### config.mk
export PLATFORM = asap7
export DESIGN_NAME = seg_scan_decode
export DESIGN_NICKNAME = d
export VERILOG_FILES = /design/src/rtl/seg_pkg.sv /design/src/rtl/hex_to_seg.sv /design/src/rtl/seg_scan_decode.sv
export SDC_FILE = /design/constraint.sdc
export NUM_CORES = 1
export LEC_CHECK = 0
export BUFFER_PORTS_ARGS = -buffer_cell BUFx4_ASAP7_75t_R
export CAP_MARGIN = 30
export CORE_ASPECT_RATIO = 1.1
export CORE_UTILIZATION = 35
export CORNER = WC
export CTS_CLUSTER_DIAMETER = 10
export DETAILED_ROUTE_END_ITERATION = 6
export RECOVER_POWER = 25
export SLEW_MARGIN = 20
export SYNTH_ARGS = -nofsm -noshare
export SYNTH_HDL_FRONTEND = slang
export SYNTH_SLANG_ARGS = --single-unit
### constraint.sdc
# times in ps, capacitances in fF
create_clock -name clk -period 1190 [get_ports clk]
set_input_delay 0 -clock clk [delete_from_list [all_inputs] [get_ports clk]]
set_output_delay 0 -clock clk [all_outputs]
set_load 5 [all_outputs]
### src/rtl/seg_pkg.sv
// Shared 7-segment definitions: active-low segment codes (bit7..bit1 = a..g,
// bit0 = dp) and the display frame payload.
package seg_pkg;

    localparam int unsigned NUM_DIGITS = 8;
    localparam int unsigned NIB_W      = 4;
    localparam int unsigned DATA_W     = NUM_DIGITS * NIB_W;
    localparam int unsigned IDX_W      = 3;

    typedef logic [7:0] seg_t;

    localparam seg_t SEG_OFF = 8'hFF;

    // Nibble -> segment code with dp off; entry 15 first, entry 0 last.
    localparam logic [15:0][7:0] SEG_TABLE = {
        8'h71, 8'h61, 8'h85, 8'h63, 8'hC1, 8'h11, 8'h19, 8'h01,
        8'h1F, 8'h41, 8'h49, 8'h99, 8'h0D, 8'h25, 8'h9F, 8'h03
    };

    typedef struct packed {
        logic [DATA_W-1:0]     data;
        logic [NUM_DIGITS-1:0] dp;
        logic [NUM_DIGITS-1:0] blank;
    } frame_t;

endpackage

### src/rtl/hex_to_seg.sv
// Combinational hex nibble to active-low 7-segment code (dp off).
module hex_to_seg
    import seg_pkg::*;
(
    input  logic [NIB_W-1:0] nib_i,
    output seg_t             seg_c_o
);

    // Table lookup
    assign seg_c_o = SEG_TABLE[nib_i];

endmodule

### src/rtl/seg_scan_decode.sv
// Eight-digit time-multiplexed common-anode 7-segment driver.
// New frames are staged in a pending register and committed to the shadow
// register only at the 7->0 index wrap, so a frame never tears mid-scan.
// Optional macro SCAN_GHOST_BLANK_EN: blank c/en for the first GHOST_CYC
// divider counts of every digit slot to suppress ghosting.
module seg_scan_decode
    import seg_pkg::*;
#(
    parameter int unsigned CLK_DIV   = 50000,
    parameter int unsigned GHOST_CYC = 16
) (
    input  logic                  clk,
    input  logic                  rst_n,
    input  logic [DATA_W-1:0]     data,
    input  logic [NUM_DIGITS-1:0] dp,
    input  logic [NUM_DIGITS-1:0] blank,
    input  logic                  load,
    output logic                  upd_done,
    output seg_t                  c,
    output logic [NUM_DIGITS-1:0] en
);

    localparam int unsigned DIV_W = (CLK_DIV > 2) ? $clog2(CLK_DIV) : 1;

`ifdef SCAN_GHOST_BLANK_EN
    localparam bit GHOST_ON = 1'b1;
`else
    localparam bit GHOST_ON = 1'b0;
`endif

    logic [DIV_W-1:0]      div_q, div_d;
    logic [IDX_W-1:0]      idx_q, idx_d;
    frame_t                pend_q, pend_d;
    logic                  pend_vld_q, pend_vld_d;
    frame_t                shad_q, shad_d;
    logic                  upd_q, upd_d;
    seg_t                  c_q, c_d;
    logic [NUM_DIGITS-1:0] en_q, en_d;

    logic                  div_end_c;
    logic                  wrap_c;
    logic                  ghost_c;
    logic [NIB_W-1:0]      nib_c;
    seg_t                  seg_c;

    // Current digit's nibble decoded through the shared table
    hex_to_seg u_hex_to_seg (
        .nib_i   (nib_c),
        .seg_c_o (seg_c)
    );

    // Next-state for divider, index, frame staging and registered outputs
    always_comb begin
        div_end_c  = (div_q == DIV_W'(CLK_DIV - 1));
        wrap_c     = div_end_c && (idx_q == IDX_W'(NUM_DIGITS - 1));
        ghost_c    = GHOST_ON && (div_q < DIV_W'(GHOST_CYC));
        nib_c      = shad_q.data[{idx_q, 2'b00} +: NIB_W];

        div_d      = div_end_c ? '0 : div_q + DIV_W'(1);
        idx_d      = div_end_c ? idx_q + IDX_W'(1) : idx_q;
        pend_d     = pend_q;
        pend_vld_d = pend_vld_q & ~wrap_c;
        shad_d     = shad_q;
        upd_d      = 1'b0;
        en_d       = ~(NUM_DIGITS'(1) << idx_q);
        c_d        = {seg_c[7:1], seg_c[0] & ~shad_q.dp[idx_q]};

        // A load on the wrap cycle stays pending; the older pending frame commits
        if (wrap_c && pend_vld_q) begin
            shad_d = pend_q;
            upd_d  = 1'b1;
        end
        if (load) begin
            pend_d     = '{data: data, dp: dp, blank: blank};
            pend_vld_d = 1'b1;
        end

        if (shad_q.blank[idx_q]) begin
            c_d = SEG_OFF;
        end
        if (ghost_c) begin
            c_d  = SEG_OFF;
            en_d = '1;
        end
    end

    // State and output registers
    always_ff @(posedge clk or negedge rst_n) begin
        if (!rst_n) begin
            div_q      <= '0;
            idx_q      <= '0;
            pend_q     <= '0;
            pend_vld_q <= 1'b0;
            shad_q     <= '0;
            upd_q      <= 1'b0;
            c_q        <= SEG_OFF;
            en_q       <= '1;
        end else begin
            div_q      <= div_d;
            idx_q      <= idx_d;
            pend_q     <= pend_d;
            pend_vld_q <= pend_vld_d;
            shad_q     <= shad_d;
            upd_q      <= upd_d;
            c_q        <= c_d;
            en_q       <= en_d;
        end
    end

    assign upd_done = upd_q;
    assign c        = c_q;
    assign en       = en_q;

endmodule

==> results of run 1 <==
[metrics by stage]
| stage | util | setup WS [ps] |
|---|---|---|
| 6_report | 0.495 | 558 |
| 5_1_grt | 0.495 | 533 |
| 4_1_cts | 0.487 | 544 |
| 3_5_place_dp | 0.414 | 547 |
| 3_3_place_gp | 0.414 | 556 |
| 2_1_floorplan | - | 615 |
[power breakdown]
group	internal, mW	total, mW	leakage [nW]	switching (mW)
Combinational	0.0139	0.0251	964	0.0103
Sequential	0.0725	0.0761	284	0.00334
Clock	0.0666	0.109	108	0.0424
[per-layer routing]
metal | track usage | vias up | share of wire
M4 | 0.0167 | 54 | 0.048
M1 | - | 2454 | -
M2 | 0.144 | 3465 | 0.39
M6 | 0 | 0 | 0
M5 | 0.0207 | 0 | 0.033
M7 | 0 | - | 0
M3 | 0.142 | 231 | 0.52
[logic make-up after synthesis]
logic type | Yosys count
DFF | 133
AOI/OAI and AO/OA | 142
xor gates and xnor gates | 14
and+or+nand+nor | 189
buffers and inverters | 62
adders and majority gates | 1
other | 1
[how the worst min path moves through the flow]
| stage | slack [ps] | cells past startpoint | to |
|---|---|---|---|
| 5_1_grt | 9 | 3 | pend_q[26] |
| 3_5_place_dp | 46 | 1 | pend_q[41] |
| 2_1_floorplan | -43 | 0 | c[0] |
| 6_report | 8 | 3 | pend_q[26] |
| 3_3_place_gp | 40 | 1 | pend_q[44] |
| 4_1_cts | -7 | 5 | pend_q[3] |
[sequential cells by signal, summed over array words and instances (netlist names)]
register and cells:
c 8, div_q 16, en 8, idx_q 3
pend_q 48, pend_vld_q 1, shad_q 48, upd_done 1
[area by class of cell]
class	instances	area [µm²]	share of cell area
tap	122	3.56	0.0289
clock buffer	24	4.71	0.0382
inverter	32	1.40	0.0114
sequential	133	50.4	0.409
multi-input combinational	346	34.5	0.280
tie	133	5.82	0.0472
clock inverter	8	0.714	0.00579
timing repair buffer	272	22.1	0.180
[worst max-delay path, cell delays in order, from the launching register on]
cell         delay (ps)
DFFASRHQNx1          80
BUFx2               103
INVx1                32
BUFx2                76
AO21x1               49
AO221x1              51
NOR2x1               71
XNOR2x2              77
AO21x1               31
AO221x1              43
[layout by cell type, fill, tap and decap left out, types with 12 or more instances in the layout]
cell	n
TIEHIx1	133
NOR2x1	53
AND3x1	12
AO21x1	60
BUFx4	67
AOI21x1	49
AND2x2	68
OR3x1	17
NAND2x1	23
INVx1	32
BUFx2	203
DFFASRHQNx1	133
BUFx10	20
==> impl_metrics.py, run 1 <==
metrics = {
    "status": {
        "outcome": "complete, but fails checks",
        "violations": "max-slew violations",
    },
    "placed_design": {
        "dpl_cell_area_um2": 103,
        "place_hpwl_um": 1100,
        "place.gp.congestion": 0.546,
        "io_buffers": 67,
        "dp.cells": 839,
    },
    "clock_tree": {
        "cts_tree": "done",
        "post-cts-setup-buffers": 0,
        "cts.clk_slew.worst_paths_ps": 22,
        "clk_path_buf_depth": 2,
        "clkSinkCount": 133,
        "h-tree-depth": 4,
        "cts_hold_buffers": 175,
        "cts-root-buf": "BUFx4",
        "clkLatencyLatePin_ps": 127,
        "cts_buffers": 17,
    },
    "yosys": {
        "synth_seq_area_share": 0.569,
        "synth_area_leader_cell": "DFFASRHQNx1",
        "synth_seq_cells": 133,
        "ys_warn_count": 1,
        "synth_compound_area_frac": 0.173,
        "synth-adder-area-share": 0.00148,
        "synth_top_area_share": 0.569,
        "async_reset_ff_frac": 1.00,
        "synth-xor-area-share": 0.0253,
        "synth_comb_area_leader": "simple AND/OR/NAND/NOR gates",
        "synth_area_leaders": "DFFASRHQNx1, AND2x2, AOI21x1",
        "postSynthAreaPerCell_um2": 0.163,
        "synth.most_common_cell": "DFFASRHQNx1",
        "synth-simple-area-share": 0.190,
        "syn_inst": 542,
        "synth_flop_cell": "DFFASRHQNx1",
        "synth.cell_area_um2": 88.6,
        "synth_cell_types": 31,
        "synth_top_cells_by_count": "DFFASRHQNx1, AND2x2, AO21x1",
    },
    "job": {
        "max_cap_violations": 0,
    },
    "sta": {
        "worst_pin_slew_ps": 656,
        "skew_ps": 12.0,
        "setup_tns_ps": 0,
        "slew_viol_final": 88,
        "fmax_mhz": 1580,
        "rsz0062_at_grt": "no",
        "holdWs_ps": 7.69,
        "setup_viol": 0,
        "relSlewSlack": -1.05,
        "hold_violations": 0,
        "fin_crit_sh": 0.531,
        "min_period_ps": 632,
    },
    "power": {
        "fin_total_pwr_mw": 0.210,
        "total_leakage_power_nw": 1360,
        "irDropWorstVdd_v": 0.000868,
        "cellPowerDensity_nw_per_um2": 1710,
    },
    "global_routing": {
        "grt_pass1_wl_um": 2810,
        "track_usage": 0.0662,
        "grt_max_degree": 88,
        "grt_overflow": 0,
        "grt_pass1_vias": 6113,
    },
    "floorplan": {
        "chipWidth_um": 17.2,
        "start_util": 0.356,
        "fp.dieArea_um2": 321,
        "core_area_um2": 249,
        "rows": 61,
        "ios": 68,
        "die_h_um": 18.7,
    },
    "detailed_routing": {
        "wl_m4_um": 81,
        "drt-initial-drc-count": 156,
        "drt_first_pass_iters": 4,
        "routedWlPerCell_um": 1.57,
        "antenna_left": 0,
        "via_count": 6204,
        "wl_um": 1680,
        "via_per_inst": 5.80,
        "route.detailed.drc": 0,
        "route.m3.wl_um": 882,
        "wl_m2_um": 662,
    },
    "critical_path": {
        "crit_type": "flop to flop",
        "rrSetupSlack_ps": 558,
        "crit_start": "idx_q[1]",
        "cp.required_ps": 1302,
        "reg2reg_depth": 9,
        "worstSetupEndpoint": "c[7]",
        "cp-start-kind": "flop",
        "crit_fanout": 34,
        "critPathCaptureType": "flop",
        "worst_r2r_startpoint": "idx_q[1]",
        "r2r_end": "c[7]",
        "cp.arrival_ps": 744,
    },
    "finish": {
        "syn_to_final_growth_pct": 39.2,
        "final_design_area_no_fill_um2": 123,
        "nets": 986,
        "layout-drive-gt1-share": 0.432,
        "finalNonFillerCells": 1070,
        "n_fill_cell": 1241,
        "diodes": 0,
    },
    "min_path": {
        "hp-class": "input pin to flop",
        "hp-start": "load",
    },
}
Note: power is estimated with default switching activity, not from simulation.
==> inputs of run 2 (changes only) <==
--- a/config.mk
+++ b/config.mk
@@ -5,6 +5,7 @@
 export SDC_FILE = /design/constraint.sdc
 export NUM_CORES = 1
 export LEC_CHECK = 0
+export ABC_AREA = 1
 export BUFFER_PORTS_ARGS = -buffer_cell BUFx4_ASAP7_75t_R
 export CAP_MARGIN = 30
 export CORE_ASPECT_RATIO = 1.1
==> constraint.sdc (replaced) <==
# times in ps, capacitances in fF
create_clock -name clk -period 535 [get_ports clk]
set_input_delay 0 -clock clk [delete_from_list [all_inputs] [get_ports clk]]
set_output_delay 0 -clock clk [all_outputs]
set_load 5 [all_outputs]
==> run 2 against run 1 <==
Effect of this change:
- the run now ends clean
- via count is 3.6% higher
- utilization is 0.40 points lower
- clock power rose by 120%
- clock skew down 1.8 ps
- routed wire length rose by 6.1%
- synthesized area increased by 7.5%
- non-clock buffer count up 11
- setup slack got worse by 520 ps
- register-to-register slack worse by 520 ps
- largest cell class unchanged
==> impl_metrics.py, run 2 <==
metrics = {
    "critical_path": {
        "cp.arrival_ps": 582,
        "critPathMaxStageDelay_ps": 111,
        "crit_path_frequent_cell": "NAND2x1",
        "cp.required_ps": 624,
        "critPathCaptureType": "flop",
        "crit_chain": "NOR2x2, NAND2x1, NOR2x1, AND2x2, AND3x1, NAND2x2, BUFx6f, NAND2x1, OAI21x1",
        "crit_fanout": 31,
        "cp-start-kind": "flop",
        "crit_type": "flop to flop",
        "slowest_stage": "DFFASRHQNx1",
    },
    "detailed_routing": {
        "drt_first_pass_iters": 4,
        "routedWlPerCell_um": 1.54,
        "via_per_inst": 5.55,
        "drt-initial-drc-count": 66,
        "wl_m2_um": 730,
        "wl_um": 1780,
        "route.detailed.drc": 0,
        "wl_m4_um": 108,
        "route.m3.wl_um": 892,
        "antenna_left": 0,
        "via_count": 6427,
    },
    "floorplan": {
        "rows": 63,
        "die_h_um": 19.3,
        "core_area_um2": 266,
        "start_util": 0.358,
        "chipWidth_um": 17.7,
        "ios": 68,
        "fp.dieArea_um2": 342,
    },
    "sta": {
        "min_period_ps": 493,
        "slew_viol_final": 0,
        "worst_pin_slew_ps": 297,
        "hold_violations": 0,
        "setup_viol": 0,
        "rsz0062_at_grt": "no",
        "relSlewSlack": 0.0709,
        "setup_tns_ps": 0,
        "fmax_mhz": 2030,
        "skew_ps": 10.3,
        "fin_crit_sh": 0.922,
    },
    "yosys": {
        "synth_top_area_share": 0.529,
        "synth.cell_area_um2": 95.3,
        "async_reset_ff_frac": 1.00,
        "synth.most_common_cell": "DFFASRHQNx1",
        "syn_inst": 612,
        "synth_top_cells_by_count": "DFFASRHQNx1, NAND2x1, NOR2x1",
        "ys_warn_count": 1,
        "synth_seq_area_share": 0.529,
        "synth_cell_types": 29,
        "postSynthAreaPerCell_um2": 0.156,
        "synth_flop_cell": "DFFASRHQNx1",
        "synth_area_leaders": "DFFASRHQNx1, OAI21x1, NAND2x1",
        "synth_area_leader_cell": "DFFASRHQNx1",
        "synth_seq_cells": 133,
    },
    "finish": {
        "diodes": 0,
        "top_regs": "pend_q (48), shad_q (48), div_q (16)",
        "final_util": 0.491,
        "layout-drive-gt1-share": 0.351,
        "most-common-layout-cells": "BUFx2, DFFASRHQNx1, TIEHIx1",
        "multi_input_comb_area_um2": 37.5,
        "final_common_cell": "BUFx2",
        "nets": 1069,
        "n_fill_cell": 1413,
        "syn_to_final_growth_pct": 37.3,
        "regArea_um2": 50.4,
    },
    "clock_tree": {
        "cts_buffers": 17,
        "h-tree-depth": 4,
        "cts-root-buf": "BUFx4",
        "clk_path_buf_depth": 2,
        "cts_tree": "done",
        "cts.clk_slew.worst_paths_ps": 28,
        "clkSinkCount": 133,
        "clkLatencyLatePin_ps": 128,
        "post-cts-setup-buffers": 0,
    },
    "placed_design": {
        "place_hpwl_um": 1180,
        "io_buffers": 67,
        "place.gp.congestion": 0.537,
    },
    "global_routing": {
        "grt_overflow": 0,
        "track_usage": 0.0675,
        "grt_pass1_vias": 6235,
        "grt_pass1_wl_um": 2990,
        "grt_max_degree": 56,
    },
    "status": {
        "outcome": "complete, no violations",
    },
    "job": {
        "max_cap_violations": 0,
    },
    "power": {
        "cellPowerDensity_nw_per_um2": 3540,
        "irDropWorstVdd_v": 0.00205,
        "total_leakage_power_nw": 1420,
    },
    "min_path": {
        "hp-class": "input pin to flop",
    },
}
[run 2: final timing paths]
| kind | start | slack [ps] | end | depth (start not counted) |
|---|---|---|---|---|
| max in group asynchronous | rst_n | 262 | shad_q[41] | 8 |
| min reg2reg | pend_q[29] | 78 | shad_q[29] | 1 |
| max reg2reg | div_q[0] | 42 | shad_q[10] | 9 |
| max | div_q[0] | 42 | shad_q[10] | 9 |
| min | data[27] | 15 | pend_q[43] | 6 |
| min in group asynchronous | rst_n | 68 | pend_q[36] | 8 |
[run 2: area by class of cell]
class	count	share of cell area
Clock buffer	17	0.0257
Clock inverter	15	0.0255
Inverter	80	0.0282
Multi-Input combinational cell	370	0.287
Sequential cell	133	0.385
Tap cell	126	0.0281
Tie cell	133	0.0445
Timing Repair Buffer	283	0.176
[run 2: metrics by stage]
| stage | hold WS, ps | instances | cell area (µm²) | setup WS, ps | power (mW) |
|---|---|---|---|---|---|
| floorplan | -42.8 | 744 | 101 | 80.0 | 0.190 |
| global placement | 46.7 | 923 | 109 | 50.8 | 0.205 |
| detailed placement | 45.4 | 923 | 109 | 45.2 | 0.205 |
| CTS | -10.0 | 1147 | 130 | 43.6 | 0.467 |
| global route | 6.26 | 1157 | 131 | 13.6 | 0.479 |
| finish | 14.7 | 1157 | 131 | 42.0 | 0.464 |
[run 2: power breakdown]
part	internal (mW)	switching [mW]	total (mW)
Combinational	0.0315	0.0232	0.0557
Sequential	0.161	0.00776	0.169
Clock	0.122	0.117	0.239
Total	0.314	0.148	0.464
[run 2: logic make-up after synthesis]
logic type / synth area share
and+or+nand+nor: 0.192
AOI/OAI and AO/OA: 0.182
DFF: 0.529
buffers and inverters: 0.0767
xor gates and xnor gates: 0.0202
other: 0.000459
[run 2: what timing repair did]
action / CTS / global route
setup endpoints to repair: 0 / 0
hold buffers: 192 / 10
hold endpoints to repair: 136 / 10
[run 2: worst max-delay path, delay by kind of cell, from the launching register on]
| kind | cells | cell delay (ps) |
|---|---|---|
| compound gates | 1 | 15 |
| flops | 1 | 111 |
| simple gates | 7 | 243 |
| buf+inv | 1 | 72 |
[run 2: per-layer routing]
layer,share of wire,global-route usage,vias up
M6,0,0,0
M5,0.029,0.0204,0
M7,0,0,-
M4,0.061,0.0190,52
M1,-,-,2619
M2,0.41,0.158,3513
M3,0.50,0.134,243
==> inputs of run 3 (changes only) <==
--- a/config.mk
+++ b/config.mk
@@ -13,7 +13,6 @@
 export CORNER = WC
 export CTS_CLUSTER_DIAMETER = 10
 export DETAILED_ROUTE_END_ITERATION = 6
-export RECOVER_POWER = 25
 export SLEW_MARGIN = 20
 export SYNTH_ARGS = -nofsm -noshare
 export SYNTH_HDL_FRONTEND = slang
==> run 3 against run 2 <==
Effect of this change:
- sequential power hardly changed
- combinational power grew 0.7%
- flip-flop and latch count is the same
- worst hold slack is essentially flat
- die area stayed put
- global-route usage unchanged
- total power about the same
- maximum frequency about the same
- design area up 0.14%
- first-iteration DRC count shrank 6.1%
- register-to-register slack is essentially flat
==> impl_metrics.py, run 3 (same netlist as run 2, synthesis figures left out) <==
metrics = {
    "status": {
        "outcome": "complete, no violations",
    },
    "clock_tree": {
        "h-tree-depth": 4,
        "cts_tree": "done",
        "clk_path_buf_depth": 2,
        "clkLatencyLatePin_ps": 128,
        "post-cts-setup-buffers": 0,
        "clkSinkCount": 133,
        "cts-root-buf": "BUFx4",
        "cts_buffers": 17,
        "cts.clk_slew.worst_paths_ps": 28,
    },
    "detailed_routing": {
        "route.m3.wl_um": 894,
        "route.detailed.drc": 0,
        "wl_m2_um": 730,
        "wl_m4_um": 108,
        "routedWlPerCell_um": 1.54,
        "antenna_left": 0,
        "drt-initial-drc-count": 62,
        "via_count": 6427,
        "via_per_inst": 5.55,
        "wl_um": 1790,
        "drt_first_pass_iters": 4,
    },
    "floorplan": {
        "fp.dieArea_um2": 342,
        "rows": 63,
        "start_util": 0.358,
        "ios": 68,
        "chipWidth_um": 17.7,
        "die_h_um": 19.3,
        "core_area_um2": 266,
    },
    "critical_path": {
        "cp.arrival_ps": 582,
        "crit_fanout": 31,
        "cp-start-kind": "flop",
        "critPathCaptureType": "flop",
        "crit_type": "flop to flop",
        "cp.required_ps": 624,
    },
    "global_routing": {
        "grt_max_degree": 56,
        "grt_pass1_vias": 6235,
        "track_usage": 0.0675,
        "grt_overflow": 0,
        "m3_usage": 0.134,
        "grtUsagem2": 0.158,
        "top_usage_layer": "M2",
        "grt_pass1_wl_um": 2990,
        "grt_use_m4": 0.0190,
    },
    "power": {
        "fin_total_pwr_mw": 0.464,
        "irDropWorstVdd_v": 0.00204,
        "cellPowerDensity_nw_per_um2": 3540,
        "total_leakage_power_nw": 1420,
    },
    "finish": {
        "regArea_um2": 50.4,
        "final_design_area_no_fill_um2": 131,
        "final_common_cell": "BUFx2",
        "diodes": 0,
        "most-common-layout-cells": "BUFx2, DFFASRHQNx1, TIEHIx1",
        "multi_input_comb_area_um2": 37.5,
        "syn_to_final_growth_pct": 37.5,
        "nets": 1069,
        "layout-drive-gt1-share": 0.351,
        "top_regs": "pend_q (48), shad_q (48), div_q (16)",
        "n_fill_cell": 1412,
        "final_util": 0.492,
    },
    "sta": {
        "setup_viol": 0,
        "hold_violations": 0,
        "fin_crit_sh": 0.922,
        "setup_tns_ps": 0,
        "skew_ps": 10.3,
        "relSlewSlack": 0.340,
        "fmax_mhz": 2030,
        "worst_pin_slew_ps": 211,
        "rsz0062_at_grt": "no",
        "layout_setup_ws_ps": 42.0,
        "min_period_ps": 493,
        "slew_viol_final": 0,
    },
    "placed_design": {
        "place.gp.congestion": 0.537,
        "place_ws_ps": 45.2,
        "dpl_cell_area_um2": 109,
        "place_hpwl_um": 1180,
        "io_buffers": 67,
    },
    "min_path": {
        "hp-class": "input pin to flop",
    },
    "job": {
        "max_cap_violations": 0,
    },
}
==> run 3: timing repair <==
action                     CTS  global route
hold buffers               192            10
hold endpoints to repair   136            10
setup endpoints to repair    0             0
==> run 3: metal layers <==
metal / part of all wire / vias up
M7: 0 / -
M6: 0 / 0
M5: 0.029 / 0
M4: 0.060 / 52
M3: 0.50 / 245
M2: 0.41 / 3511
M1: - / 2619
==> run 3: layout make-up <==
cell class                      count  share of cell area
Clock buffer                       17              0.0257
Clock inverter                     15              0.0255
Inverter                           80              0.0282
Multi-Input combinational cell    370               0.286
Sequential cell                   133               0.385
Tap cell                          126              0.0280
Tie cell                          133              0.0444
Timing Repair Buffer              283               0.177
==> run 3: path summary, 6_finish.rpt <==
check | slack, ps | endpoint | startpoint | cells after the start
max | 42 | shad_q[10] | div_q[0] | 9
min in group asynchronous | 22 | en[7] | rst_n | 7
max in group asynchronous | 378 | shad_q[41] | rst_n | 8
min | 15 | pend_q[43] | data[27] | 6
max reg2reg | 42 | shad_q[10] | div_q[0] | 9
min reg2reg | 78 | shad_q[29] | pend_q[29] | 1
==> run 3: report_power, final <==
| group | leakage, nW | internal (mW) | switching (mW) |
|---|---|---|---|
| combinational | 1040 | 0.0318 | 0.0232 |
| sequential | 283 | 0.161 | 0.00775 |
| clock | 104 | 0.122 | 0.117 |
| total | 1420 | 0.314 | 0.148 |
==> run 3: worst max-delay path, cell delays in order, from the launching register on <==
cell and delay [ps]:
DFFASRHQNx1 111, NOR2x2 29, NAND2x1 28, NOR2x1 34
AND2x2 41, AND3x1 34, NAND2x2 47, BUFx6f 72
NAND2x1 30, OAI21x1 15
==> run 3: stage by stage <==
step / hold WS [ps] / std cells
after detailed placement: 45.4 / 923
after CTS: -10.0 / 1147
after floorplan: -42.8 / 744
after global placement: 46.7 / 923
final: 14.8 / 1157
after global routing: 6.26 / 1157
